### src/rtl/alarm_clock_multi.sv
// alarm_clock_multi: 24h HH:MM timekeeper with NUM_ALARMS programmable alarms, snooze, dismiss and auto-timeout.
// Ports: clk, rst (sync active-high); set_time/set_hours/set_minutes load the time;
//        alm_wr/alm_sel/alm_hours/alm_minutes/alm_enable program one alarm channel;
//        snooze/dismiss strobes; cur_hours/cur_minutes current time; ringing/snoozing FSM state;
//        ring_id channel that started the episode; buzzer piezo drive.
// Optional: define ALARM_BEEP_EN for a BEEP_HALF-cycle square-wave buzzer, otherwise buzzer follows ringing.
module alarm_clock_multi #(
    parameter int TICKS_PER_MIN = 60_000_000,
    parameter int NUM_ALARMS = 4,
    parameter int SNOOZE_MIN = 5,
    parameter int RING_MAX_MIN = 2,
    parameter int BEEP_HALF = 1000,
    localparam int AW = NUM_ALARMS > 1 ? $clog2(NUM_ALARMS) : 1
) (
    input  logic          clk,
    input  logic          rst,
    input  logic          set_time,
    input  logic [4:0]    set_hours,
    input  logic [5:0]    set_minutes,
    input  logic          alm_wr,
    input  logic [AW-1:0] alm_sel,
    input  logic [4:0]    alm_hours,
    input  logic [5:0]    alm_minutes,
    input  logic          alm_enable,
    input  logic          snooze,
    input  logic          dismiss,
    output logic [4:0]    cur_hours,
    output logic [5:0]    cur_minutes,
    output logic          ringing,
    output logic          snoozing,
    output logic [AW-1:0] ring_id,
    output logic          buzzer
);
    localparam int PW = $clog2(TICKS_PER_MIN);
    typedef enum logic [1:0] {IDLE, RING, SNOOZE} state_t;
    state_t state, state_n;
    logic [PW-1:0] pre;
    logic [4:0] nxt_h;
    logic [5:0] nxt_m;
    logic set_ok, wr_ok, min_tick, hit;
    logic [AW-1:0] hit_id, id_n;
    logic [4:0] a_h [NUM_ALARMS];
    logic [5:0] a_m [NUM_ALARMS];
    logic [NUM_ALARMS-1:0] a_en;
    logic [3:0] rc, rc_n, sc, sc_n;
    assign set_ok = set_time && set_hours <= 5'd23 && set_minutes <= 6'd59;
    assign wr_ok = alm_wr && int'(alm_sel) < NUM_ALARMS && alm_hours <= 5'd23 && alm_minutes <= 6'd59;
    // a load in the same cycle suppresses the wrap, so it never counts as a minute
    assign min_tick = pre == PW'(TICKS_PER_MIN - 1) && !set_ok;
    assign nxt_m = cur_minutes == 6'd59 ? 6'd0 : cur_minutes + 6'd1;
    assign nxt_h = cur_minutes != 6'd59 ? cur_hours : cur_hours == 5'd23 ? 5'd0 : cur_hours + 5'd1;
    assign ringing = state == RING;
    assign snoozing = state == SNOOZE;
    always_ff @(posedge clk) begin
        if (rst) begin
            pre <= '0;
            cur_hours <= '0;
            cur_minutes <= '0;
        end else if (set_ok) begin
            pre <= '0;
            cur_hours <= set_hours;
            cur_minutes <= set_minutes;
        end else if (min_tick) begin
            pre <= '0;
            cur_hours <= nxt_h;
            cur_minutes <= nxt_m;
        end else
            pre <= pre + 1'b1;
    end
    always_ff @(posedge clk) begin
        if (rst) begin
            for (int i = 0; i < NUM_ALARMS; i++) begin
                a_h[i] <= '0;
                a_m[i] <= '0;
            end
            a_en <= '0;
        end else if (wr_ok) begin
            a_h[alm_sel] <= alm_hours;
            a_m[alm_sel] <= alm_minutes;
            a_en[alm_sel] <= alm_enable;
        end
    end
    // compared against the time the tick is about to show; descending scan leaves the lowest index
    always_comb begin
        hit = 1'b0;
        hit_id = '0;
        for (int i = NUM_ALARMS - 1; i >= 0; i--)
            if (min_tick && a_en[i] && a_h[i] == nxt_h && a_m[i] == nxt_m) begin
                hit = 1'b1;
                hit_id = AW'(i);
            end
    end
    always_comb begin
        state_n = state;
        id_n = ring_id;
        rc_n = rc;
        sc_n = sc;
        case (state)
            IDLE:
                if (hit) begin
                    state_n = RING;
                    id_n = hit_id;
                    rc_n = '0;
                end
            RING:
                if (dismiss)
                    state_n = IDLE;
                else if (snooze) begin
                    state_n = SNOOZE;
                    sc_n = 4'(SNOOZE_MIN);
                end else if (min_tick) begin
                    if (rc == 4'(RING_MAX_MIN - 1)) begin
                        // a fresh match on the timeout tick starts a new episode
                        state_n = hit ? RING : IDLE;
                        id_n = hit ? hit_id : ring_id;
                        rc_n = '0;
                    end else
                        rc_n = rc + 4'd1;
                end
            SNOOZE:
                if (dismiss)
                    state_n = IDLE;
                else if (min_tick) begin
                    if (sc == 4'd1) begin
                        state_n = RING;
                        rc_n = '0;
                    end else
                        sc_n = sc - 4'd1;
                end
            default: state_n = IDLE;
        endcase
    end
    always_ff @(posedge clk) begin
        if (rst) begin
            state <= IDLE;
            ring_id <= '0;
            rc <= '0;
            sc <= '0;
        end else begin
            state <= state_n;
            ring_id <= id_n;
            rc <= rc_n;
            sc <= sc_n;
        end
    end
`ifdef ALARM_BEEP_EN
    logic [31:0] bc;
    logic enter;
    assign enter = state_n == RING && (state != RING || (min_tick && rc == 4'(RING_MAX_MIN - 1)));
    always_ff @(posedge clk) begin
        if (rst || state_n != RING) begin
            buzzer <= 1'b0;
            bc <= '0;
        end else if (enter) begin
            buzzer <= 1'b1;
            bc <= '0;
        end else if (bc == 32'(BEEP_HALF - 1)) begin
            buzzer <= ~buzzer;
            bc <= '0;
        end else
            bc <= bc + 32'd1;
    end
`else
    assign buzzer = ringing;
`endif
endmodule

### config.mk
export PLATFORM = ihp-sg13g2
export DESIGN_NAME = alarm_clock_multi
export DESIGN_NICKNAME = d
export VERILOG_FILES = /design/src/rtl/alarm_clock_multi.sv
export SDC_FILE = /design/constraint.sdc
export NUM_CORES = 1
export LEC_CHECK = 0
export BUFFER_PORTS_ARGS = -buffer_cell sg13g2_buf_2
export CAP_MARGIN = 20
export CELL_PAD_IN_SITES_DETAIL_PLACEMENT = 1
export CELL_PAD_IN_SITES_GLOBAL_PLACEMENT = 1
export CORE_UTILIZATION = 48
export CTS_CLUSTER_SIZE = 8
export DETAILED_ROUTE_END_ITERATION = 16
export PLACE_DENSITY_LB_ADDON = 0.1
export SYNTH_ARGS = -nofsm -noshare
export SYNTH_HDL_FRONTEND = slang
export SYNTH_SLANG_ARGS = --single-unit
### constraint.sdc
create_clock -name clk -period 2.35 [get_ports clk]
set_clock_uncertainty 0.15 [all_clocks]
set_input_delay 0.47 -clock clk [delete_from_list [all_inputs] [get_ports clk]]
set_output_delay 0.47 -clock clk [all_outputs]
set_load 0.03 [all_outputs]
## Word level (Yosys, flattened, before mapping)

Memory sizes are Yosys's and may differ from the RTL's.
Cells that the tools add are included.

- Memory bits (writable): 44
- Memories: 2
- Bits of input ports: 31
- Logic and storage cells: 142
- Bits in registers: 53
- Output and inout port bits: 16

Memory list:

| memory | words | width | rd ports | clocked after memory_dff | wr ports | RTL line | source |
|---|---|---|---|---|---|---|---|
| a_m | 4 | 6 | 4 | 0 | 4 | 43 | `logic [5:0] a_m [NUM_ALARMS];` |
| a_h | 4 | 5 | 4 | 0 | 4 | 42 | `logic [4:0] a_h [NUM_ALARMS];` |

- Reductions and logical operators: 31
- Order comparisons: 6
- $add $sub $neg: 5
- Mux-type cells: 60
- Eq/ne operators: 30

Operator list:

| cell | number |
|---|---|
| $mux W4 | 13 |
| $mux W2 | 19 |
| $add A26 B1 Y26 const B | 1 |
| $eq A26 B26 Y1 const B | 1 |
| $mux W5 | 5 |
| $eq A6 B6 Y1 | 4 |
| $mux W6 | 4 |
| $eq A5 B5 Y1 | 4 |
| $logic_and A1 B1 Y1 | 18 |
| $mux W1 | 13 |
| $le A6 B6 Y1 const B | 2 |
| $ne A2 B2 Y1 const B | 6 |
| $pmux W4 S3 | 1 |
| $le A5 B5 Y1 const B | 2 |
| $reduce_and A5 Y1 | 2 |
| $eq A4 B1 Y1 const B | 2 |
| $ne A2 B1 Y1 const B | 4 |
| $ne A4 B3 Y1 const B | 2 |
| $pmux W4 S2 | 1 |
| $reduce_and A8 Y1 | 1 |
| $add A6 B1 Y6 const B | 1 |
| $eq A6 B6 Y1 const B | 1 |
| $ne A3 B2 Y1 const B | 2 |
| $ne A6 B6 Y1 const B | 1 |
| other kinds (20) | 22 |

## Depth between registers and ports, before layout

Gate-level depths: netlist of the first run.

- Word-level depth: 18
- Mapped depth: 12
- Mapped depth without buffers: 9

## Worst setup path after synthesis of the first run

OpenSTA, ideal clock, no wires.

- Kind: flip-flop to flip-flop
- From: reg cur_minutes[1]
- To: reg ring_id[0]
- Arrival time: 1.789 ns
- Library setup time: 0.138 ns
- Required time: 2.062 ns
- Slack: 0.273 ns
- Stages on the path, launching flop included: 11
- Path buffers: 1
- Period minus slack after synthesis: 2.077 ns
- Path through: dfrbpq_1 -> buf_16 -> nand4_1 -> nor3_2 -> xnor2_1 -> xor2_1 -> nand4_1 -> or4_1 -> and4_1 -> nand2b_2 -> a221oi_1

- Longest elaborated chain between the ends: 15
- Elaborated cells between the ends (all ways): 35
- Classes of those cells: add/sub (1); eq/ne (10); mux (16); reduce/logical (8)

Ends and longest elaborated chain:

| item | RTL line | source |
|---|---|---|
| start: declaration | 28 | `output logic [5:0] cur_minutes,` |
| start signal: assignment | 62 | `cur_minutes <= set_minutes;` |
| start signal: assignment | 66 | `cur_minutes <= nxt_m;` |
| parallel branches: the longest is 9 deep, another holds $add A6 B1 Y6 | -- |  |
| $mux W2 * | 100, 115 |  |
| $mux W2 | 112 | `if (rc == 4'(RING_MAX_MIN - 1)) begin` |
| $mux W2 | 111 | `end else if (min_tick) begin` |
| $mux W2 | 108 | `else if (snooze) begin` |
| $mux W2 | 106 | `if (dismiss)` |
| $pmux W2 S2 * | 98 | `case (state)` |
| end signal: assignment | 141 | `ring_id <= id_n;` |
| end: declaration | 31 | `output logic [AW-1:0] ring_id,` |

Every way passes the cells marked *. The select of a mux whose other input is x is not followed.
A chain may end at the register's enable or synchronous reset.

## Final worst setup path of the first run

Same ends and word-level chain as after synthesis.

==> qor.yml, run 1 <==
status: "complete, but fails checks"
violations: "max-fanout violations"
clk_latency_ns: 0.31
grtUsageTotal_pct: 9.771
clkSlewWorstSetupHoldPaths_ns: 0.03
path_max_fanout: 8
cts_buffer_depth: 2
fin_tns_setup_ns: 0
dr.pass1.iters: 4
drt_iter0_markers: 442
total_leakage_power_nw: 578.9
drive_gt1_share_pct: 7.510
critical_path_arrival_ns: 2.22
design_area_um2: 13290
slew-limit-headroom_pct: 84.45
setup_viol: 0
vias: 5936
fp.dieH_um: 189.6
grt_overflow: 0
cp.required_ns: 2.37
start_util_pct: 49.24
hp-class: "register to register"
nets: 990
netlist_area_um2: 11470
fmax_mhz: 453.4
syn_inst: 805
whs_ns: 0.1477
die_x_um: 189.6
ir_worst_vdd_uv: 6216
syn_area_per_cell_um2: 14.25
remaining_drc_errors: 0
place.gp.congestion: 0.4839
first_global_vias: 6133
place_area_um2: 12430
rows: 40
ys_ff_latch: 97
ant_nets: 0
nWellTaps: 0
r2r_start: "cur_minutes[1]"
syn2layout_area_growth_pct: 15.83
fin_crit_sh_pct: 93.85
viasPerCell: 6.107
cp-startpoint: "cur_minutes[1]"
seqCellArea_um2: 4752
worstMarginPinSlew_ns: 0.3899
drv_fanout: 1
h-tree-depth: 4
rsz0062_at_grt: "false"
grt_max_degree: 17
multi_input_comb_area_um2: 6069
maxCapViolCount: 0
ys_types: 35
ctsRootBufferMaster: "buf_8"
finalHoldViolations: 0
ios: 47
start_kind: "register"
cts_tree: "built"
dieArea_um2: 35950
cellPowerDensity_nw_per_um2: 315.0
path_class: "register to register"
min_from: "ring_id[1]"
crit_path_end_kind: "register"
yosys_warnings: 1
clock-sinks: 97
slew_viol_final: 0
portBuffers: 46
wirelength_um: 25640
dpl.hpwl_um: 20430
synth-seq-area-share_pct: 41.42
grt_pass1_wl_um: 40730
post-route-min-period_ns: 2.205
fill_cells: 1666
synth_ff_type: "dfrbpq_1"
fp.coreArea_um2: 23300
n_antenna_cell: 0
antenna_found_initial: 0
p_total_mw: 4.186
cts_buffers: 17
wl_per_cell_um: 26.38
hold_buffers: 0
routing by layer:
| layer | wire (µm) | track usage (%) | up-vias |
|---|---|---|---|
| Metal1 | - | - | 3045 |
| Metal2 | 13300 | 24.63 | 2772 |
| Metal3 | 11610 | 15.42 | 117 |
| Metal4 | 712 | 0.03726 | 2 |
| Metal5 | 14 | 0 | - |
final timing paths:
| check | to | slack, ns | depth (start not counted) |
|---|---|---|---|
| worst max register to register | ring_id[0] | 0.14 | 9 |
| worst min register to register | ring_id[1] | 0.15 | 2 |
| worst max-delay path | ring_id[0] | 0.14 | 9 |
| worst min-delay path | ring_id[1] | 0.15 | 2 |
state kept, by name, summed over array words and instances (netlist names):
register	cells
a_m	24
pre	26
cur_hours	5
a_en	4
cur_minutes	6
rc	4
state	2
ring_id	2
sc	4
a_h	20
placed cells by master, fill, tap and decap left out, drive strengths merged:
master / synthesis / routed
or3: 9 / 9
o21ai: 39 / 39
nor4: 17 / 17
and4: 7 / 7
nand2b: 22 / 22
a22oi: 18 / 18
nand4: 22 / 22
xor2: 21 / 21
nor3: 17 / 17
dfrbpq: 97 / 97
or4: 1 / 1
nor2: 78 / 78
inv: 22 / 37
xnor2: 35 / 35
tiehi: 1 / 97
a221oi: 9 / 9
buf: 61 / 117
or2: 13 / 13
nand2: 134 / 134
a21o: 3 / 3
and2: 11 / 11
mux2: 13 / 13
and3: 10 / 10
nand3: 32 / 32
a21oi: 76 / 76
nand3b: 10 / 10
nor2b: 27 / 27
kinds of logic (layout without fill, tap and decap cells):
logic type | Yosys count | after routing | share of synthesized area [%]
other cells | 1 | 97 | 0.06326
xor+xnor | 56 | 56 | 7.086
compound gates | 145 | 145 | 12.31
flops | 97 | 97 | 41.42
simple gates | 410 | 410 | 31.35
mux | 13 | 13 | 2.056
buf+inv | 83 | 154 | 5.710
critical path, cell delays in order, from the launching register on:
cell and delay [ns]:
dfrbpq_1 0.26, and2_1 0.19, nand4_1 0.38, a21oi_1 0.14, nand3b_1 0.11, nor4_1 0.16, nand4_1 0.25, and4_1 0.15
nand2b_2 0.12, a221oi_1 0.16
where the power goes:
part	internal (mW)	switching (mW)
registers	2.28	0.0359
logic	0.104	0.185
clock network	1.04	0.540
Yosys cell counts (7+ instances only):
| cell | n | area [µm²] |
|---|---|---|
| dfrbpq_1 | 97 | 4752 |
| nand2_1 | 134 | 972.5 |
| or3_1 | 9 | 114.3 |
| nand3_1 | 32 | 290.3 |
| xnor2_1 | 35 | 508.0 |
| nor2b_1 | 27 | 244.9 |
| nor2_1 | 76 | 551.6 |
| buf_1 | 54 | 391.9 |
| and3_1 | 10 | 127.0 |
| o21ai_1 | 39 | 353.8 |
| a221oi_1 | 9 | 130.6 |
| or2_1 | 13 | 117.9 |
| a22oi_1 | 18 | 195.3 |
| and2_1 | 11 | 99.79 |
| nand4_1 | 22 | 239.5 |
| a21oi_1 | 75 | 680.4 |
| nor3_1 | 16 | 145.2 |
| nand2b_1 | 21 | 190.5 |
| xor2_1 | 21 | 304.8 |
| and4_1 | 7 | 101.6 |
| nand3b_1 | 10 | 127.0 |
| nor4_1 | 15 | 163.3 |
| mux2_1 | 13 | 235.9 |
| inv_1 | 22 | 119.8 |
what timing repair did:
item / 4_1_cts / 5_1_grt
setup buffers: 0 / 2
gates resized for setup: 0 / 2
setup endpoints to repair: 0 / 6
area by class of cell:
cell class | instances | share of cell area (%)
clock buffer | 17 | 5.639
tie | 97 | 5.298
multi-input combinational | 624 | 45.67
inverter | 22 | 0.9011
clock inverter | 15 | 0.6144
timing repair buffer | 100 | 6.117
sequential | 97 | 35.76
metrics by stage:
stage	worst slack [ns]	utilization, %	std cells
3_5_place_dp	0.1616	53.35	938
5_1_grt	0.01855	57.04	972
6_report	0.1446	57.04	972
3_3_place_gp	0.2209	53.35	938
4_1_cts	0.1185	56.92	970
2_1_floorplan	0.2727	-	901
(Power assumes the default switching activity.)
==> run 2: changes to the inputs <==
--- a/config.mk
+++ b/config.mk
@@ -9,7 +9,7 @@
 export CAP_MARGIN = 20
 export CELL_PAD_IN_SITES_DETAIL_PLACEMENT = 1
 export CELL_PAD_IN_SITES_GLOBAL_PLACEMENT = 1
-export CORE_UTILIZATION = 48
+export CORE_UTILIZATION = 35
 export CTS_CLUSTER_SIZE = 8
 export DETAILED_ROUTE_END_ITERATION = 16
 export PLACE_DENSITY_LB_ADDON = 0.1
==> run 2 against run 1 <==
The run still ends with max-fanout violations unresolved. Critical path depth is 2 higher. Via count is 1.8% lower. Wire length is 3.6% higher. Non-clock buffer count is 15 higher. First-iteration DRC count is 40% lower. Worst setup slack better by 0.029 ns. Largest power group unchanged. Die area is 30% higher. Combinational power is 3% higher. Count of clock-buffer cells in the layout stayed put. Fmax is 1.3% higher. Global-route usage is 2.1 points lower.
==> qor.yml, run 2 (synthesis gave the netlist of run 1 again) <==
status: "complete, but fails checks"
violations: "max-fanout violations"
final_cells: 987  # +1.5%
hp-class: "register to register"
post-route-min-period_ns: 2.177  # -0.02858 ns
ir_worst_vdd_uv: 6656  # +7.1%
worstMarginPinSlew_ns: 0.3286  # -0.06134 ns
ios: 47  # unchanged
wl_metal3_um: 12590  # +8.5%
reg2reg_slack_ns: 0.17  # +0.03 ns
wl_per_cell_um: 26.91  # +2.0%
vias: 5832  # -1.8%
wl_metal2_um: 13430  # +0.95%
fmax_mhz: 459.4  # +1.3%
first_global_vias: 6369  # +3.8%
final_util_pct: 41.89  # -15 points
critPathBufInv: 3  # +3
dpl.hpwl_um: 21300  # +4.3%
antenna_found_initial: 0  # unchanged
power_frac_clock_pct: 37.9  # about the same
slew_viol_final: 0  # unchanged
rsz0062_at_grt: "false"
grt_overflow: 0  # unchanged
post-place-cells: 946  # +0.85%
seqCellArea_um2: 4754  # about the same
clkSlewWorstSetupHoldPaths_ns: 0.03  # about the same
fin_crit_sh_pct: 92.63  # -1.2 points
path_max_fanout: 7  # -1
hold_buffers: 0  # unchanged
regMostFlops: "pre"
cts_tree: "built"
place.gp.congestion: 0.5014  # +3.6%
dieArea_um2: 46680  # +30%
portBuffers: 46  # unchanged
cts_buffer_depth: 2  # unchanged
setup_viol: 0  # unchanged
die_x_um: 216.1  # +14%
internal_power_mw: 3.429  # +0.12%
fp.dieH_um: 216.1  # +14%
cp_cell_sequence: "buf_4 > and4_1 > nand4_1 > buf_2 > buf_1 > o21ai_1 > a221oi_1 > or4_1 > and4_1 > nor4_1 > nor4_1"
finalHoldViolations: 0  # unchanged
crit_end: "rc[0]"
multi_input_comb_area_um2: 6080  # +0.18%
cts_buffers: 17  # unchanged
total_leakage_power_nw: 1119  # +93%
reg2reg_depth: 11  # +2
reg_top3: "pre: 26 flops, a_m: 24 flops, a_h: 20 flops"
n_antenna_cell: 0  # unchanged
whs_ns: 0.1447  # -0.002935 ns
swShare_pct: 18.42  # +0.24 points
p_seq_share_pct: 55.0  # -0.3 points
path_class: "register to register"
clock-sinks: 97  # unchanged
critPathTopFamily: "simple AND/OR/NAND/NOR gates"
slew-limit-headroom_pct: 86.90  # +2.4 points
wirelength_um: 26560  # +3.6%
fp.coreArea_um2: 32060  # +38%
nets: 1005  # +1.5%
start_util_pct: 35.78  # -13 points
cp-startpoint: "cur_minutes[0]"
remaining_drc_errors: 0  # unchanged
dr.pass1.iters: 4  # unchanged
drive_gt1_share_pct: 8.511  # +1.0 points
slowest_delay_ns: 0.28  # -0.10 ns
drt_iter0_markers: 265  # -40%
grt_pass1_wl_um: 42060  # +3.3%
critical_path_arrival_ns: 2.21  # about the same
cpMaxStageDelayCell: "or4_1"
grt_max_degree: 17  # unchanged
cellPowerDensity_nw_per_um2: 313.0  # -0.64%
viasPerCell: 5.909  # -3.2%
dr_wl_metal4_um: 537  # -25%
final_cell_mix: "nand2_1, tiehi, dfrbpq_1, nor2_1, a21oi_1"
final_common_cell: "nand2_1"
rows: 47  # +18%
clk_latency_ns: 0.30  # about the same
rr_endpoint: "rc[0]"
h-tree-depth: 4  # unchanged
syn2layout_area_growth_pct: 17.08
maxCapViolCount: 0  # unchanged
grtUsageTotal_pct: 7.703  # -2.1 points
cp.required_ns: 2.38  # about the same
nWellTaps: 0  # unchanged
combPwrFrac_pct: 7.1  # +0.2 points
start_kind: "register"
ctsRootBufferMaster: "buf_8"
fin_tns_setup_ns: 0  # unchanged
switchingPower_mw: 0.7744  # +1.8%
r2r_start: "cur_minutes[0]"
fill_cells: 2356  # +41%
largest_reg_flops: 26  # unchanged
ant_nets: 0  # unchanged
drv_fanout: 1  # unchanged
crit_path_end_kind: "register"
cp_num_cells: 11  # +2
run 2: cell types whose count changed in the layout (fill, tap and decap cells not counted):
cell	delta
buf_2	+8
buf_1	+6
buf_4	+1
dfrbpq_1	-1
dfrbpq_2	+1
nor4_1	-1
nor4_2	+1
run 2: area by class of cell:
cell class	instances	share of cell area [%]
clock inverters	15	0.6079
repair buffers	115	7.024
flip-flops and latches	97	35.39
tie cells	97	5.241
multi-input cells	624	45.27
inverters	22	0.8915
clock buffers	17	5.579
run 2: how the worst min path moves through the flow:
stage | start | to | depth (start not counted)
2_1_floorplan | sc[2] | sc[2] | 1
4_1_cts | ring_id[1] | ring_id[1] | 2
6_report | ring_id[1] | ring_id[1] | 2
3_5_place_dp | ring_id[1] | ring_id[1] | 2
5_1_grt | dismiss | state[1] | 2
3_3_place_gp | ring_id[1] | ring_id[1] | 2
run 2: power by group through the flow:
| stage | sequential (mW) | clock (mW) | combinational, mW |
|---|---|---|---|
| 5_1_grt | 2.32 | 1.69 | 0.336 |
| 3_3_place_gp | 2.33 | 0 | 0.286 |
| 4_1_cts | 2.31 | 1.63 | 0.296 |
| 2_1_floorplan | 2.33 | 0 | 0.197 |
| 3_5_place_dp | 2.34 | 0 | 0.294 |
| 6_report | 2.31 | 1.59 | 0.299 |
run 2: metal layers:
metal   vias up  track usage (%)  part of all wire, %
Metal5        -                0                0.015
Metal4        2           0.2526                  2.0
Metal3       72            13.06                   47
Metal2     2685            18.01                   51
Metal1     3073                -                    -
run 2: stage by stage:
stage	instance area [µm²]	setup WS [ns]	power (mW)
2_1_floorplan	12170	0.2727	2.527
3_3_place_gp	12500	0.04201	2.620
3_5_place_dp	12500	-0.004168	2.629
4_1_cts	13330	0.04772	4.237
5_1_grt	13430	0.007916	4.344
6_report	13430	0.1732	4.204
run 2: repair_timing:
action,4_1_cts,5_1_grt
pin swaps,0,4
cloned,0,0
endpoints found under the setup margin,1,6
gates resized for setup,1,6
setup buffers,0,9
run 2: worst register-to-register path, stage by stage, from the launching register on:
cell and delay [ns]:
dfrbpq_2 0.23, buf_4 0.14, and4_1 0.16, nand4_1 0.16, buf_2 0.15, buf_1 0.14, o21ai_1 0.13, a221oi_1 0.12
or4_1 0.28, and4_1 0.12, nor4_1 0.19, nor4_1 0.09
==> run 3: changes to the inputs <==
--- a/config.mk
+++ b/config.mk
@@ -13,6 +13,7 @@
 export CTS_CLUSTER_SIZE = 8
 export DETAILED_ROUTE_END_ITERATION = 16
 export PLACE_DENSITY_LB_ADDON = 0.1
+export RECOVER_POWER = 100
 export SYNTH_ARGS = -nofsm -noshare
 export SYNTH_HDL_FRONTEND = slang
 export SYNTH_SLANG_ARGS = --single-unit
==> run 3 against run 2 <==
Via count about the same. Global-route usage stayed put. Non-clock buffer count unchanged. Largest cell class unchanged. The run still ends with max-fanout violations unresolved. Critical path depth stayed put.
==> qor.yml, run 3 (synthesis gave the netlist of run 1 again) <==
finalHoldViolations: 0  # unchanged
slowest_delay_ns: 0.28  # about the same
grtUsageTotal_pct: 7.703  # unchanged
grt_max_degree: 17  # unchanged
hp-class: "register to register"
viasPerCell: 5.908  # about the same
nets: 1005  # unchanged
cts_tree: "built"
setup_viol: 0  # unchanged
largest_reg_flops: 26  # unchanged
n_antenna_cell: 0  # unchanged
dpl.hpwl_um: 21300  # unchanged
ctsRootBufferMaster: "buf_8"
drv_fanout: 1  # unchanged
reg2reg_slack_ns: 0.17  # about the same
cp.required_ns: 2.38  # about the same
cellPowerDensity_nw_per_um2: 313.4  # +0.13%
fp.dieH_um: 216.1  # unchanged
drt_iter0_markers: 273  # +3.0%
dr.pass1.iters: 4  # unchanged
cts_buffers: 17  # unchanged
cpMaxStageDelayCell: "or4_1"
clkSlewWorstSetupHoldPaths_ns: 0.03  # about the same
path_max_fanout: 7  # unchanged
slew_viol_final: 0  # unchanged
internal_power_mw: 3.426  # about the same
die_x_um: 216.1  # unchanged
fin_crit_sh_pct: 92.95  # +0.32 points
rsz0062_at_grt: "false"
ir_worst_vdd_uv: 6636  # -0.30%
ios: 47  # unchanged
drive_gt1_share_pct: 6.788  # -1.7 points
portBuffers: 46  # unchanged
remaining_drc_errors: 0  # unchanged
power_frac_clock_pct: 37.9  # about the same
path_class: "register to register"
violations: "max-fanout violations"
first_global_vias: 6369  # unchanged
fill_cells: 2360  # +0.17%
cts_buffer_depth: 2  # unchanged
min_from: "ring_id[1]"
critical_path_arrival_ns: 2.21  # about the same
vias: 5831  # -0.017%
post-route-min-period_ns: 2.184  # +0.007473 ns
r2r_start: "cur_minutes[0]"
worstMarginPinSlew_ns: 0.3306  # +0.002012 ns
final_cell_mix: "nand2_1, tiehi, dfrbpq_1, nor2_1"
combPwrFrac_pct: 7.0  # about the same
syn2layout_area_growth_pct: 16.81
post-place-ws_ns: -0.004168  # unchanged
fin_tns_setup_ns: 0  # unchanged
wl_per_cell_um: 26.90  # about the same
wirelength_um: 26550  # about the same
grt_pass1_wl_um: 42060  # unchanged
clk_latency_ns: 0.30  # about the same
p_seq_share_pct: 55.1  # about the same
switchingPower_mw: 0.7731  # -0.17%
post-place-cells: 946  # unchanged
grt_overflow: 0  # unchanged
total_leakage_power_nw: 1118  # about the same
dieArea_um2: 46680  # unchanged
ant_nets: 0  # unchanged
cp_cell_sequence: "buf_4 > and4_1 > nand4_1 > buf_2 > buf_1 > o21ai_1 > a221oi_1 > or4_1 > and4_1 > nor4_1 > nor4_1"
regMostFlops: "pre"
fmax_mhz: 457.8  # -0.34%
maxCapViolCount: 0  # unchanged
slew-limit-headroom_pct: 86.81  # about the same
h-tree-depth: 4  # unchanged
p_total_mw: 4.200  # about the same
crit_path_end_kind: "register"
clock-sinks: 97  # unchanged
start_util_pct: 35.78  # unchanged
start_kind: "register"
nWellTaps: 0  # unchanged
swShare_pct: 18.41  # about the same
reg_top3: "pre: 26 flops, a_m: 24 flops, a_h: 20 flops"
fp.coreArea_um2: 32060  # unchanged
rows: 47  # unchanged
setup_ws_ns: 0.1657  # -0.007473 ns
final_common_cell: "nand2_1"
final_cells: 987  # unchanged
place.gp.congestion: 0.5014  # unchanged
antenna_found_initial: 0  # unchanged
cp-startpoint: "cur_minutes[0]"
status: "complete, but fails checks"
run 3: changes by cell type in the layout (fill, tap and decap cells not counted):
| cell | change |
|---|---|
| buf_2 | -17 |
| buf_1 | +17 |
run 3: area by class of cell:
cell class / instances / area (µm²) / area share (%)
Clock buffer: 17 / 749.3 / 5.592
Clock inverter: 15 / 81.65 / 0.6093
Timing Repair Buffer: 115 / 912.6 / 6.810
Inverter: 22 / 119.8 / 0.8936
Sequential cell: 97 / 4754 / 35.47
Multi-Input combinational cell: 624 / 6080 / 45.37
Tie cell: 97 / 704.0 / 5.253
run 3: timing repair:
action                     4_1_cts  5_1_grt
gates resized for setup          1        6
cloned                           0        0
setup buffers                    0        9
setup endpoints to repair        1        6
pin swaps                        0        4
hold buffers                     0        0
run 3: critical path, delay by kind of cell (launching register included):
kind            cells  cell delay, ns
simple gates        6            1.00
buf+inv             3            0.42
flops               1            0.23
compound gates      2            0.25
run 3: worst paths after layout:
kind / end / depth (start not counted)
worst max-delay path: rc[0] / 11
worst min-delay path: ring_id[1] / 2
worst max register to register: rc[0] / 11
worst min register to register: ring_id[1] / 2
run 3: power groups by stage:
| stage | Sequential (mW) | Combinational, mW | Clock (mW) |
|---|---|---|---|
| 2_1_floorplan | 2.33 | 0.197 | 0 |
| 3_3_place_gp | 2.33 | 0.286 | 0 |
| 3_5_place_dp | 2.34 | 0.294 | 0 |
| 4_1_cts | 2.31 | 0.296 | 1.63 |
| 5_1_grt | 2.32 | 0.333 | 1.69 |
| 6_report | 2.31 | 0.295 | 1.59 |
run 3: layer usage:
layer / vias to the layer above / wire length (µm) / global-route usage [%]
Metal1: 3072 / - / -
Metal2: 2692 / 13420 / 18.01
Metal3: 63 / 12610 / 13.06
Metal4: 4 / 508 / 0.2526
Metal5: - / 12 / 0
run 3: through the flow:
step                      utilization [%]  cell area, µm²  hold WS, ns
after floorplan                         -           12170       0.1221
after CTS                           41.57           13330       0.1459
after global routing                41.79           13400       0.1535
final                               41.79           13400       0.1390
after detailed placement            38.98           12500       0.1344
after global placement              38.98           12500       0.1363
